<file path="src/rtl/vend_pkg.sv">
// Shared types and constants for the dispenser output stage and the vending FSM.
package vend_pkg;

    typedef enum logic [2:0] {
        S_IDLE      = 3'd0,
        S_VEND      = 3'd1,
        S_EJECT     = 3'd2,
        S_WAIT_COIN = 3'd3,
        S_FAULT     = 3'd4
    } vend_state_t;

    localparam logic [1:0] CR_NONE = 2'b00;
    localparam logic [1:0] CR_ONE  = 2'b01;

    localparam int VCNT_W = 16;

endpackage

</file>
<file path="src/rtl/vend_event_fifo.sv">
// Pending-event queue: DEPTH entries of cash_return, extra pointer bit tells full from empty.
module vend_event_fifo #(
    parameter int DEPTH = 4,
    parameter int W     = 2
) (
    input  logic         clk,
    input  logic         reset,
    input  logic         push_i,
    input  logic         pop_i,
    input  logic [W-1:0] din_i,
    output logic [W-1:0] dout_o,
    output logic         full_o,
    output logic         empty_o
);
    localparam int AW = $clog2(DEPTH);

    logic [AW:0]  wr_q, rd_q;
    logic [W-1:0] mem_q [DEPTH];
    logic         push_ok, pop_ok;

    assign empty_o = (wr_q == rd_q);
    assign full_o  = (wr_q[AW] != rd_q[AW]) && (wr_q[AW-1:0] == rd_q[AW-1:0]);
    assign dout_o  = mem_q[rd_q[AW-1:0]];

    // A full queue still takes a push when the head leaves in the same cycle.
    assign push_ok = push_i && (!full_o || pop_i);
    assign pop_ok  = pop_i && !empty_o;

    always_ff @(posedge clk) begin
        if (reset) begin
            wr_q <= '0;
            rd_q <= '0;
        end else begin
            if (push_ok) wr_q <= wr_q + (AW+1)'(1);
            if (pop_ok)  rd_q <= rd_q + (AW+1)'(1);
        end
    end

    always_ff @(posedge clk) begin
        if (push_ok) mem_q[wr_q[AW-1:0]] <= din_i;
    end

endmodule

</file>
<file path="src/rtl/vend_dispenser.sv">
// Drives product motor and change hopper from queued purchase events, with sense timeouts.
import vend_pkg::*;

module vend_dispenser #(
    parameter int DEPTH     = 4,
    parameter int TIMEOUT   = 1000,
    parameter int PULSE_LEN = 4
) (
    input  logic              clk,
    input  logic              reset,
    input  logic              purchase,
    input  logic [1:0]        cash_return,
    input  logic              item_sensed,
    input  logic              coin_sensed,
    output logic              motor_on,
    output logic              coin_eject,
    output logic              busy,
    output logic              overflow,
    output logic              fault,
    output logic [VCNT_W-1:0] vend_count
);
    localparam int TW = (TIMEOUT > 1) ? $clog2(TIMEOUT) : 1;
    localparam int PW = (PULSE_LEN > 1) ? $clog2(PULSE_LEN) : 1;
    localparam logic [TW-1:0] TMAX = TW'(TIMEOUT - 1);
    localparam logic [PW-1:0] PMAX = PW'(PULSE_LEN - 1);

    vend_state_t       state_q, state_d;
    logic [1:0]        coins_q;
    logic [TW-1:0]     tmr_q;
    logic [PW-1:0]     pcnt_q;
    logic              motor_on_q, coin_eject_q, overflow_q, fault_q;
    logic [VCNT_W-1:0] vend_count_q;

    logic              pop, fifo_full, fifo_empty;
    logic [1:0]        fifo_head;

    vend_event_fifo #(.DEPTH(DEPTH), .W(2)) u_fifo (
        .clk     (clk),
        .reset   (reset),
        .push_i  (purchase),
        .pop_i   (pop),
        .din_i   (cash_return),
        .dout_o  (fifo_head),
        .full_o  (fifo_full),
        .empty_o (fifo_empty)
    );

    // A sense on the timeout cycle takes priority over the fault.
    always_comb begin
        state_d = state_q;
        pop     = 1'b0;
        unique case (state_q)
            S_IDLE:      if (!fifo_empty) state_d = S_VEND;
            S_VEND: begin
                if (item_sensed) begin
                    if (coins_q != CR_NONE) state_d = S_EJECT;
                    else begin
                        state_d = S_IDLE;
                        pop     = 1'b1;
                    end
                end else if (tmr_q == TMAX) state_d = S_FAULT;
            end
            S_EJECT:     if (pcnt_q == PMAX) state_d = S_WAIT_COIN;
            S_WAIT_COIN: begin
                if (coin_sensed) begin
                    if (coins_q != CR_ONE) state_d = S_EJECT;
                    else begin
                        state_d = S_IDLE;
                        pop     = 1'b1;
                    end
                end else if (tmr_q == TMAX) state_d = S_FAULT;
            end
            S_FAULT:     state_d = S_FAULT;
            default:     state_d = S_IDLE;
        endcase
    end

    always_ff @(posedge clk) begin
        if (reset) begin
            state_q      <= S_IDLE;
            coins_q      <= '0;
            tmr_q        <= '0;
            pcnt_q       <= '0;
            motor_on_q   <= 1'b0;
            coin_eject_q <= 1'b0;
            overflow_q   <= 1'b0;
            fault_q      <= 1'b0;
            vend_count_q <= '0;
        end else begin
            state_q      <= state_d;
            motor_on_q   <= (state_d == S_VEND);
            coin_eject_q <= (state_d == S_EJECT);
            fault_q      <= fault_q | (state_d == S_FAULT);
            if (purchase && fifo_full && !pop) overflow_q <= 1'b1;

            if (state_q == S_IDLE && !fifo_empty) coins_q <= fifo_head;
            else if (state_q == S_WAIT_COIN && coin_sensed) coins_q <= coins_q - 2'd1;

            if (state_q == S_VEND && item_sensed) vend_count_q <= vend_count_q + VCNT_W'(1);

            if (state_d != state_q) tmr_q <= '0;
            else if (state_q == S_VEND || state_q == S_WAIT_COIN) tmr_q <= tmr_q + TW'(1);

            pcnt_q <= (state_q == S_EJECT && state_d == S_EJECT) ? pcnt_q + PW'(1) : '0;
        end
    end

    assign motor_on   = motor_on_q;
    assign coin_eject = coin_eject_q;
    assign overflow   = overflow_q;
    assign fault      = fault_q;
    assign vend_count = vend_count_q;
    assign busy       = (state_q != S_IDLE) || !fifo_empty;

endmodule
</file>
<file path="config.mk">
export PLATFORM = ihp-sg13g2
export DESIGN_NAME = vend_dispenser
export DESIGN_NICKNAME = d
export VERILOG_FILES = /design/src/rtl/vend_pkg.sv /design/src/rtl/vend_event_fifo.sv /design/src/rtl/vend_dispenser.sv
export SDC_FILE = /design/constraint.sdc
export NUM_CORES = 1
export LEC_CHECK = 0
export BUFFER_PORTS_ARGS = -buffer_cell sg13g2_buf_1
export CAP_MARGIN = 10
export CORE_MARGIN = 24
export CORE_UTILIZATION = 25
export CTS_CLUSTER_DIAMETER = 50
export DETAILED_ROUTE_END_ITERATION = 12
export GPL_ROUTABILITY_DRIVEN = 0
export SLEW_MARGIN = 20
export SYNTH_ARGS = -nofsm -noshare
export SYNTH_HDL_FRONTEND = slang
export SYNTH_SLANG_ARGS = --single-unit
</file>
<file path="constraint.sdc">
create_clock -name clk -period 2.35 [get_ports clk]
set_input_delay 0.5875 -clock clk [delete_from_list [all_inputs] [get_ports clk]]
set_output_delay 0.5875 -clock clk [all_outputs]
set_load 0.05 [all_outputs]
</file>
==> results.cfg, run 1 <==
[outcome]
outcome = finished clean

[clock_tree]
htree_num_levels = 3
clock_latency_ps = 240
clockBufferDepth = 2
numCtsBuffers = 9
clkSinkCount = 53
cts.clk_slew.worst_paths_ps = 50
cts_root_buf = buf_4
cts_setup_buffers = 0
hold_buffers = 0
post_cts_resized = 0
cts_tree = built

[timing]
fin_crit_ps = 1816
hold_ws_ps = 285.3
rsz0062_at_grt = false
final.period_utilization_pct = 77.28
worstMarginPinSlew_ps = 444.8
final-setup-viol-count = 0
final_max_slew_viol_count = 0
fmax_mhz = 550.7
hold_viol_final = 0
finalSetupTns_ps = 0
clock_skew_ps = 6.619
max_slew_margin_pct = 82.26
drv_fanout = 0

[power_and_ir_drop]
power_leakage_nw = 806.1
powerDensity_mw_per_mm2 = 327.7
peakVddDrop_mv = 2.020

[setup_path]
end_kind = primary output
worst-path-max-fanout = 6
worst_ep_arrival_time_ps = 1230
required_ps = 1760
path_class = register to primary output
critPathLaunchType = register

[synth]
synth-simple-area-share_pct = 23.93
synth_top_area_share_pct = 54.98
yosysUniqueCellTypes = 33
synthCells = 249
avgSynthCellArea_um2 = 18.97
synth_comb_area_leader = simple AND/OR/NAND/NOR gates
synth-compound-area-share_pct = 3.610
synth_mux_area_share_pct = 5.071
ys_ff_latch = 53
synth-xor-area-share_pct = 10.45
seq_area_frac_synth_pct = 54.98
synthesis.area_mm2 = 0.004723
yosys_most_used_dff = dfrbpq_1
ys_warn_count = 1
yosysTopAreaCell = dfrbpq_1
ys_top_cells_by_area = dfrbpq_1 55%, nor2_1 5.7%, xor2_1 5.5%

[global_routing]
grt_usage_pct = 3.043
grt_pass1_vias = 1974
grt_pass1_wl_um = 11920
grt_antenna_before_repair = 0
grt_overflow_total = 0
grt_max_degree = 9

[die]
die-area_mm2 = 0.03439
die_y_um = 185.4
ios = 28
start_util_pct = 26.00
row_count = 35
nWellTaps = 0
coreArea_mm2 = 0.01816
floorplan.die.width_um = 185.4

[detailed_routing]
first_pass_iters = 4
post_drt_wl_per_cell_um = 21.16
drt-vias-per-instance = 5.371
routedLengthmetal2_um = 4145
drt_iter0_drc = 89
totalWireLength_um = 7301
wl_metal3_um = 3107
vias = 1853
drc = 0
wl_metal4_um = 48
ant_nets = 0

[placed_design]
place_area_mm2 = 0.005329
dp_hpwl_um = 5773
port_buffers = 27
place_inst = 333

[layout]
drive_gt1_share_pct = 5.217
nNetsFinal = 351
diodes = 0
final_cells = 345
area_growth_pct = 15.94
most-common-layout-cells = 53 x dfrbpq_1, 53 x tiehi, 38 x buf_1
final_area_mm2 = 0.005476

[min_path]
hold_class = register to register

[job]
maxCapViolations = 0
[cell families after synthesis]
| group | Yosys count |
|---|---|
| DFF | 53 |
| and+or+nand+nor | 121 |
| muxes | 11 |
| buffers and inverters | 13 |
| other | 1 |
| AOI/OAI and AO/OA | 16 |
| xor gates and xnor gates | 34 |
[final cells by class]
| class | count | area, um^2 |
|---|---|---|
| sequential | 53 | 2596 |
| tie | 53 | 384.7 |
| inverter | 7 | 38.10 |
| clock inverter | 3 | 16.33 |
| fill | 1219 | 12690 |
| multi-input combinational | 182 | 2034 |
| timing repair buffer | 38 | 275.8 |
| clock buffer | 9 | 130.6 |
[metrics by stage]
step,setup WS [ps],util [%],power [mW]
floorplan,886.0,-,1.435
global placement,565.8,29.34,1.471
detailed placement,514.4,29.34,1.475
CTS,520.6,30.15,1.810
global route,428.2,30.15,1.861
finish,534.0,30.15,1.795
[synthesized netlist by cell type, types with 3 or more instances]
library cell	instances
nand2b_1	5
xor2_1	18
inv_1	7
nor2b_1	7
buf_1	4
nand3_1	11
and2_1	16
dfrbpq_1	53
a21oi_1	5
nor4_2	3
nor3_1	6
xnor2_1	16
nand3b_1	3
o21ai_1	5
nor2_1	37
nand2_1	11
nand4_1	9
mux2_1	9
[layer usage]
| layer | global-route usage (%) | part of all wire (%) | vias to the layer above |
|---|---|---|---|
| Metal3 | 4.689 | 43 | 16 |
| Metal4 | 0 | 0.66 | 0 |
| Metal5 | 0 | 0 | - |
| Metal2 | 7.835 | 57 | 812 |
| Metal1 | - | - | 1025 |
[flip-flops by register name, indices dropped and copies added (netlist names), named ones only]
signal / cells
u_fifo.rd_q: 3
pcnt_q: 2
state_q: 3
coin_eject: 1
fault: 1
u_fifo.wr_q: 3
overflow: 1
motor_on: 1
u_fifo.mem_q: 8
tmr_q: 10
vend_count: 16
coins_q: 2
[critical path, cell delays in order, from the launching register on]
cell and delay (ps):
dfrbpq_1 270, xnor2_1 180, nand3_1 200, nand2b_1 140, buf_1 190
[path summary, 6_finish.rpt]
path | start | end | slack (ps) | cells after the start
max | u_fifo.wr_q[0]$_SDFFE_PP0P_ | busy | 530 | 4
min | pcnt_q[0]$_SDFF_PP0_ | pcnt_q[0]$_SDFF_PP0_ | 290 | 1
max reg2reg | state_q[0]$_SDFF_PP0_ | tmr_q[1]$_SDFFE_PP0P_ | 810 | 6
min reg2reg | pcnt_q[0]$_SDFF_PP0_ | pcnt_q[0]$_SDFF_PP0_ | 290 | 1
[where the power goes]
part	internal (mW)	switching, mW	total, mW
clock	0.145	0.192	0.337
combinational	0.0608	0.0849	0.146
sequential	1.29	0.0259	1.31
(Power assumes the default switching activity.)
==> run 2, diff against run 1 <==
- clock period: 2.35 -> 1.5 ns (I/O delays scaled with it)
==> run 2 against run 1 <==
Effect of this change: clock power is 59% higher; global-route usage barely moved; first-iteration DRC count down 6.7%; via count is 0.92% lower.
==> results.cfg, run 2 (synthesis results as in run 1) <==
[global_routing]
grt_overflow_total = 0
use_metal4_pct = 0
grt_pass1_vias = 1922
grt_max_degree = 9
metal3_usage_pct = 4.679
metal2_usage_pct = 7.770
busiest_layer = Metal2
grt_antenna_before_repair = 0
grt_usage_pct = 3.026
grt_pass1_wl_um = 11510

[timing]
worst_slack_ps = 126.5
fin_crit_ps = 1373
final.period_utilization_pct = 91.56
finalSetupTns_ps = 0
hold_viol_final = 0
rsz0062_at_grt = false
max_slew_margin_pct = 88.74
worstMarginPinSlew_ps = 282.3
clock_skew_ps = 9.369
final-setup-viol-count = 0
fmax_mhz = 728.1
drv_fanout = 0
final_max_slew_viol_count = 0

[setup_path]
crit_path_cell_trace = xnor2_1 > nand3_1 > nand2b_1 > buf_4
max_stage_delay_ps = 230
crit_slowest_cell = dfrbpq_1
cpLargestDelayFamily = simple AND/OR/NAND/NOR gates
cp_num_buf_inv = 1
worst_ep_arrival_time_ps = 1000
reg2reg_slack_ps = 160
path_class = register to primary output
critPathLaunchType = register
worst-path-max-fanout = 4
startpoint = u_fifo.rd_q[0]$_SDFFE_PP0P_
rr_startpoint = state_q[0]$_SDFF_PP0_
end_kind = primary output
required_ps = 1120

[detailed_routing]
wl_metal4_um = 102
routedLengthmetal2_um = 3954
first_pass_iters = 4
drc = 0
post_drt_wl_per_cell_um = 20.29
totalWireLength_um = 7101
drt-vias-per-instance = 5.246
wl_metal3_um = 3044
drt_iter0_drc = 83
vias = 1836
ant_nets = 0

[outcome]
outcome = finished clean

[die]
ios = 28
start_util_pct = 26.00
die-area_mm2 = 0.03439
nWellTaps = 0
die_y_um = 185.4
floorplan.die.width_um = 185.4
row_count = 35
coreArea_mm2 = 0.01816

[power_and_ir_drop]
pwr-share-seq_pct = 72.8
power_leakage_nw = 800.0
p_int_mw = 2.345
power_switching_uw = 476.8
combPwrFrac_pct = 8.3
p_sw_share_pct = 16.89
powerDensity_mw_per_mm2 = 509.2
peakVddDrop_mv = 3.213
clock_power_share_pct = 19.0

[placed_design]
place_area_mm2 = 0.005378
dp_hpwl_um = 5656
port_buffers = 27
dp_slack_ps = 101.9

[layout]
final_common_cell = tiehi
diodes = 0
area_growth_pct = 17.36
most-common-layout-cells = 53 x tiehi, 51 x dfrbpq_1, 39 x buf_1
drive_gt1_share_pct = 6.857
n_fill_cell = 1224
final_area_mm2 = 0.005543
largest_reg_flops = 16
nNetsFinal = 356

[clock_tree]
clkSinkCount = 53
cts_tree = built
cts_root_buf = buf_4
numCtsBuffers = 9
clock_latency_ps = 240
clockBufferDepth = 2
cts.clk_slew.worst_paths_ps = 60
htree_num_levels = 3

[min_path]
hold_class = register to register
hold_start = pcnt_q[0]$_SDFF_PP0_

[job]
maxCapViolations = 0
[run 2: cell types whose count changed in the layout (fill, tap and decap cells not counted)]
cell / delta
buf_1: +1
buf_2: +2
buf_4: +1
buf_8: +1
dfrbpq_1: -2
dfrbpq_2: +2
[run 2: repair_timing]
action / 4_1_cts / 5_1_grt
setup buffers: 0 / 1
hold buffers: 0 / 0
setup endpoints to repair: 1 / 1
resized for setup: 1 / 3
pin swaps: 0 / 2
[run 2: metal layers]
| metal | up-vias | part of all wire (%) |
|---|---|---|
| Metal5 | - | 0 |
| Metal4 | 0 | 1.4 |
| Metal3 | 13 | 43 |
| Metal2 | 793 | 56 |
| Metal1 | 1030 | - |
[run 2: path summary, 6_finish.rpt]
path	endpoint	cells after the start
hold / removal	pcnt_q[0]$_SDFF_PP0_	1
setup reg to reg	u_fifo.wr_q[1]$_SDFFE_PP0P_	6
setup / recovery	busy	4
hold reg to reg	pcnt_q[0]$_SDFF_PP0_	1
[run 2: power groups by stage]
stage / Combinational (mW) / Clock, mW / Sequential (mW)
after floorplan: 0.166 / 0 / 2.08
after global placement: 0.226 / 0 / 2.08
after detailed placement: 0.229 / 0 / 2.08
after CTS: 0.231 / 0.564 / 2.05
after global routing: 0.261 / 0.624 / 2.06
final: 0.233 / 0.535 / 2.05
[run 2: worst register-to-register path, stage by stage, from the launching register on]
cell and delay (ps):
dfrbpq_1 260, nand2b_1 190, nor2_1 210, a21oi_2 180, buf_1 140, or3_2 190, a21oi_1 70
[run 2: final cells by class]
type,instances,area (um^2),share of cell area [%]
clock buffers,9,130.6,2.357
multi-input cells,182,2034,36.69
inverters,7,38.10,0.6874
repair buffers,43,339.3,6.121
tie cells,53,384.7,6.939
clock inverters,3,16.33,0.2946
flip-flops and latches,53,2600,46.91
[run 2: metrics by stage]
stage                     util, %  std cells  power, mW  hold slack (ps)
after floorplan                 -        301      2.249            255.4
after global placement      29.61        337      2.308            267.3
after detailed placement    29.61        337      2.313            271.4
after CTS                   30.43        349      2.849            288.5
after global routing        30.52        350      2.945            306.8
final                       30.52        350      2.823            285.1
==> run 3, diff against run 2 <==
- SYNTH_HIERARCHICAL: not set -> 1
==> run 3 against run 2 <==
Effect of this change: via count is 9.2% higher; final cell count is 7.1% higher; area after synthesis is 1.9% higher; flip-flop and latch count stayed put; synthesized cell count is 6.4% higher; clock-buffer cell count stayed put; global-route usage is 0.15 points higher; non-clock buffer count is 11 higher; critical endpoint unchanged; largest cell class unchanged.
==> results.cfg, run 3 <==
[outcome]
outcome = finished clean

[clock_tree]
cts_root_buf = buf_8
htree_num_levels = 3
cts_tree = built
cts.clk_slew.worst_paths_ps = 30
clock_latency_ps = 180
clockBufferDepth = 2
clkSinkCount = 53
numCtsBuffers = 9
hold_buffers = 0

[detailed_routing]
vias = 2004
totalWireLength_um = 7646
drt-vias-per-instance = 5.344
drt_iter0_drc = 87
first_pass_iters = 4
drc = 0
post_drt_wl_per_cell_um = 20.39
ant_nets = 0

[synth]
yosysTopAreaCell = dfrbpq_1
ys_warn_count = 4
synth_mux_area_share_pct = 5.729
synth-simple-area-share_pct = 24.16
ys_ff_latch = 53
synthCells = 265
synth-compound-area-share_pct = 4.748
seq_area_frac_synth_pct = 53.94
ys_top_cells_by_area = dfrbpq_1 54%, xnor2_1 5.7%, nor2_1 5.0%
yosys_most_used_dff = dfrbpq_1
synth-xor-area-share_pct = 8.443
synth_comb_area_leader = simple AND/OR/NAND/NOR gates
synthesis.area_mm2 = 0.004814
yosys-top-cells-count = 53 x dfrbpq_1, 33 x nor2_1, 21 x nor3_1
yosysUniqueCellTypes = 31
synth.most_common_cell = dfrbpq_1
synth_top_area_share_pct = 53.94
avgSynthCellArea_um2 = 18.16

[layout]
nNetsFinal = 381
final_area_mm2 = 0.005768
drive_gt1_share_pct = 5.067
diodes = 0
most-common-layout-cells = 53 x dfrbpq_1, 53 x tiehi, 50 x buf_1
area_growth_pct = 19.83
largest_reg_flops = 16
final_cells = 375

[setup_path]
reg2reg_slack_ps = 100
worst_ep_arrival_time_ps = 1040
cpMostUsedCell = nand3_1
crit_path_cell_trace = xnor2_1 > nand3_1 > inv_1 > nand3_1 > buf_2
reg2reg_depth = 9
max_stage_delay_ps = 210
required_ps = 1120
cp_num_buf_inv = 2
end_kind = primary output
rr_startpoint = u_fifo/rd_q[1]$_SDFFE_PP0P_
path_class = register to primary output
critPathLaunchType = register
timing.rr.end = tmr_q[6]$_SDFFE_PP0P_
worst-path-max-fanout = 3
cpLargestDelayFamily = buffers and inverters
crit_slowest_cell = dfrbpq_1

[die]
start_util_pct = 25.50
die-area_mm2 = 0.03488
row_count = 36
floorplan.die.width_um = 186.8
die_y_um = 186.8
ios = 28
coreArea_mm2 = 0.01888
nWellTaps = 0

[timing]
max_slew_margin_pct = 86.53
hold_viol_final = 0
fmax_mhz = 708.3
hold_ws_ps = 288.3
finalSetupTns_ps = 0
clock_skew_ps = 2.766
worstMarginPinSlew_ps = 337.8
final_max_slew_viol_count = 0
fin_crit_ps = 1412
final.period_utilization_pct = 94.13
final-setup-viol-count = 0
drv_fanout = 0

[global_routing]
grt_pass1_wl_um = 12590
grt_usage_pct = 3.177
grt_max_degree = 9
metal3_usage_pct = 5.011
grt_antenna_before_repair = 0
use_metal4_pct = 0
metal2_usage_pct = 8.037
grt_pass1_vias = 2051
busiest_layer = Metal2
grt_overflow_total = 0

[min_path]
min_to = fault$_SDFF_PP0_
hold_start = fault$_SDFF_PP0_
hold_class = register to register
hold_path_depth = 2

[power_and_ir_drop]
p_int_mw = 2.584
clock_power_share_pct = 25.1
pwr-share-seq_pct = 66.8
peakVddDrop_mv = 4.935
combPwrFrac_pct = 8.1
powerDensity_mw_per_mm2 = 536.6
power_mw = 3.095
power_leakage_nw = 832.3
p_sw_share_pct = 16.47
power_switching_uw = 509.7

[placed_design]
place_inst = 359
dp_hpwl_um = 6090
place_area_mm2 = 0.005505
port_buffers = 27

[job]
maxCapViolations = 0
==> run 3: cell types whose count changed in the layout (fill, tap and decap cells not counted), sizes merged, moves of 3 or more <==
| cell | before | now |
|---|---|---|
| inv | 10 | 17 |
| nor2 | 37 | 33 |
| and3 | 1 | 5 |
| xnor2 | 16 | 19 |
| a21oi | 6 | 11 |
| and2 | 16 | 9 |
| xor2 | 18 | 9 |
| nor4 | 4 | 8 |
| nor3 | 8 | 21 |
| or3 | 4 | 1 |
| buf | 52 | 63 |
==> run 3: metrics by stage <==
| stage | util [%] | worst slack [ps] |
|---|---|---|
| finish | 30.56 | 88.11 |
| global route | 30.56 | -18.44 |
| CTS | 30.37 | 20.43 |
| detailed placement | 29.16 | -5.090 |
| global placement | 29.16 | 21.13 |
| floorplan | - | 90.81 |
==> run 3: worst min-delay path, cell delays in order (launching register included) <==
cell and delay [ps]:
dfrbpq_1 170, inv_1 30, a21oi_1 50
==> run 3: worst max path at each step <==
stage	cells after the start	startpoint	to	slack, ps
6_report	5	u_fifo/rd_q[1]$_SDFFE_PP0P_	busy	90
5_1_grt	5	u_fifo/rd_q[1]$_SDFFE_PP0P_	busy	-20
4_1_cts	5	u_fifo/rd_q[1]$_SDFFE_PP0P_	busy	20
3_5_place_dp	7	item_sensed	tmr_q[0]$_SDFFE_PP0P_	-5
3_3_place_gp	8	coin_sensed	tmr_q[3]$_SDFFE_PP0P_	20
2_1_floorplan	8	coin_sensed	u_fifo/mem_q[0][0]$_DFFE_PP_	90
==> run 3: kinds of logic (layout without fill, tap and decap cells) <==
group,Yosys count,in the layout
other cells,2,53
simple gates,125,125
compound gates,23,23
mux,13,13
buf+inv,21,80
xor+xnor,28,28
flops,53,53
==> run 3: timing repair <==
action	CTS	global route
setup endpoints to repair	0	20
hold endpoints to repair	0	0
setup buffers	0	4
gates resized for setup	0	2
==> run 3: final cells by class <==
class	count	area, um^2
clock buffer	9	212.3
clock inverter	3	16.33
fill	1278	13110
inverter	14	76.20
multi-input combinational	189	2077
sequential	53	2596
tie	53	384.7
timing repair buffer	54	404.6
==> run 3: power groups by stage <==
stage                     combinational, mW  clock (mW)  sequential, mW
after floorplan                       0.169           0            2.08
after global placement                0.236           0            2.09
after detailed placement              0.241           0            2.09
after CTS                             0.242       0.802            2.07
after global routing                  0.279       0.851            2.08
final                                 0.250       0.777            2.07
==> run 3: routing by layer <==
metal / wire [um] / part of all wire [%]
Metal4: 115 / 1.5
Metal3: 3441 / 45
Metal2: 4090 / 53
Metal5: 0 / 0
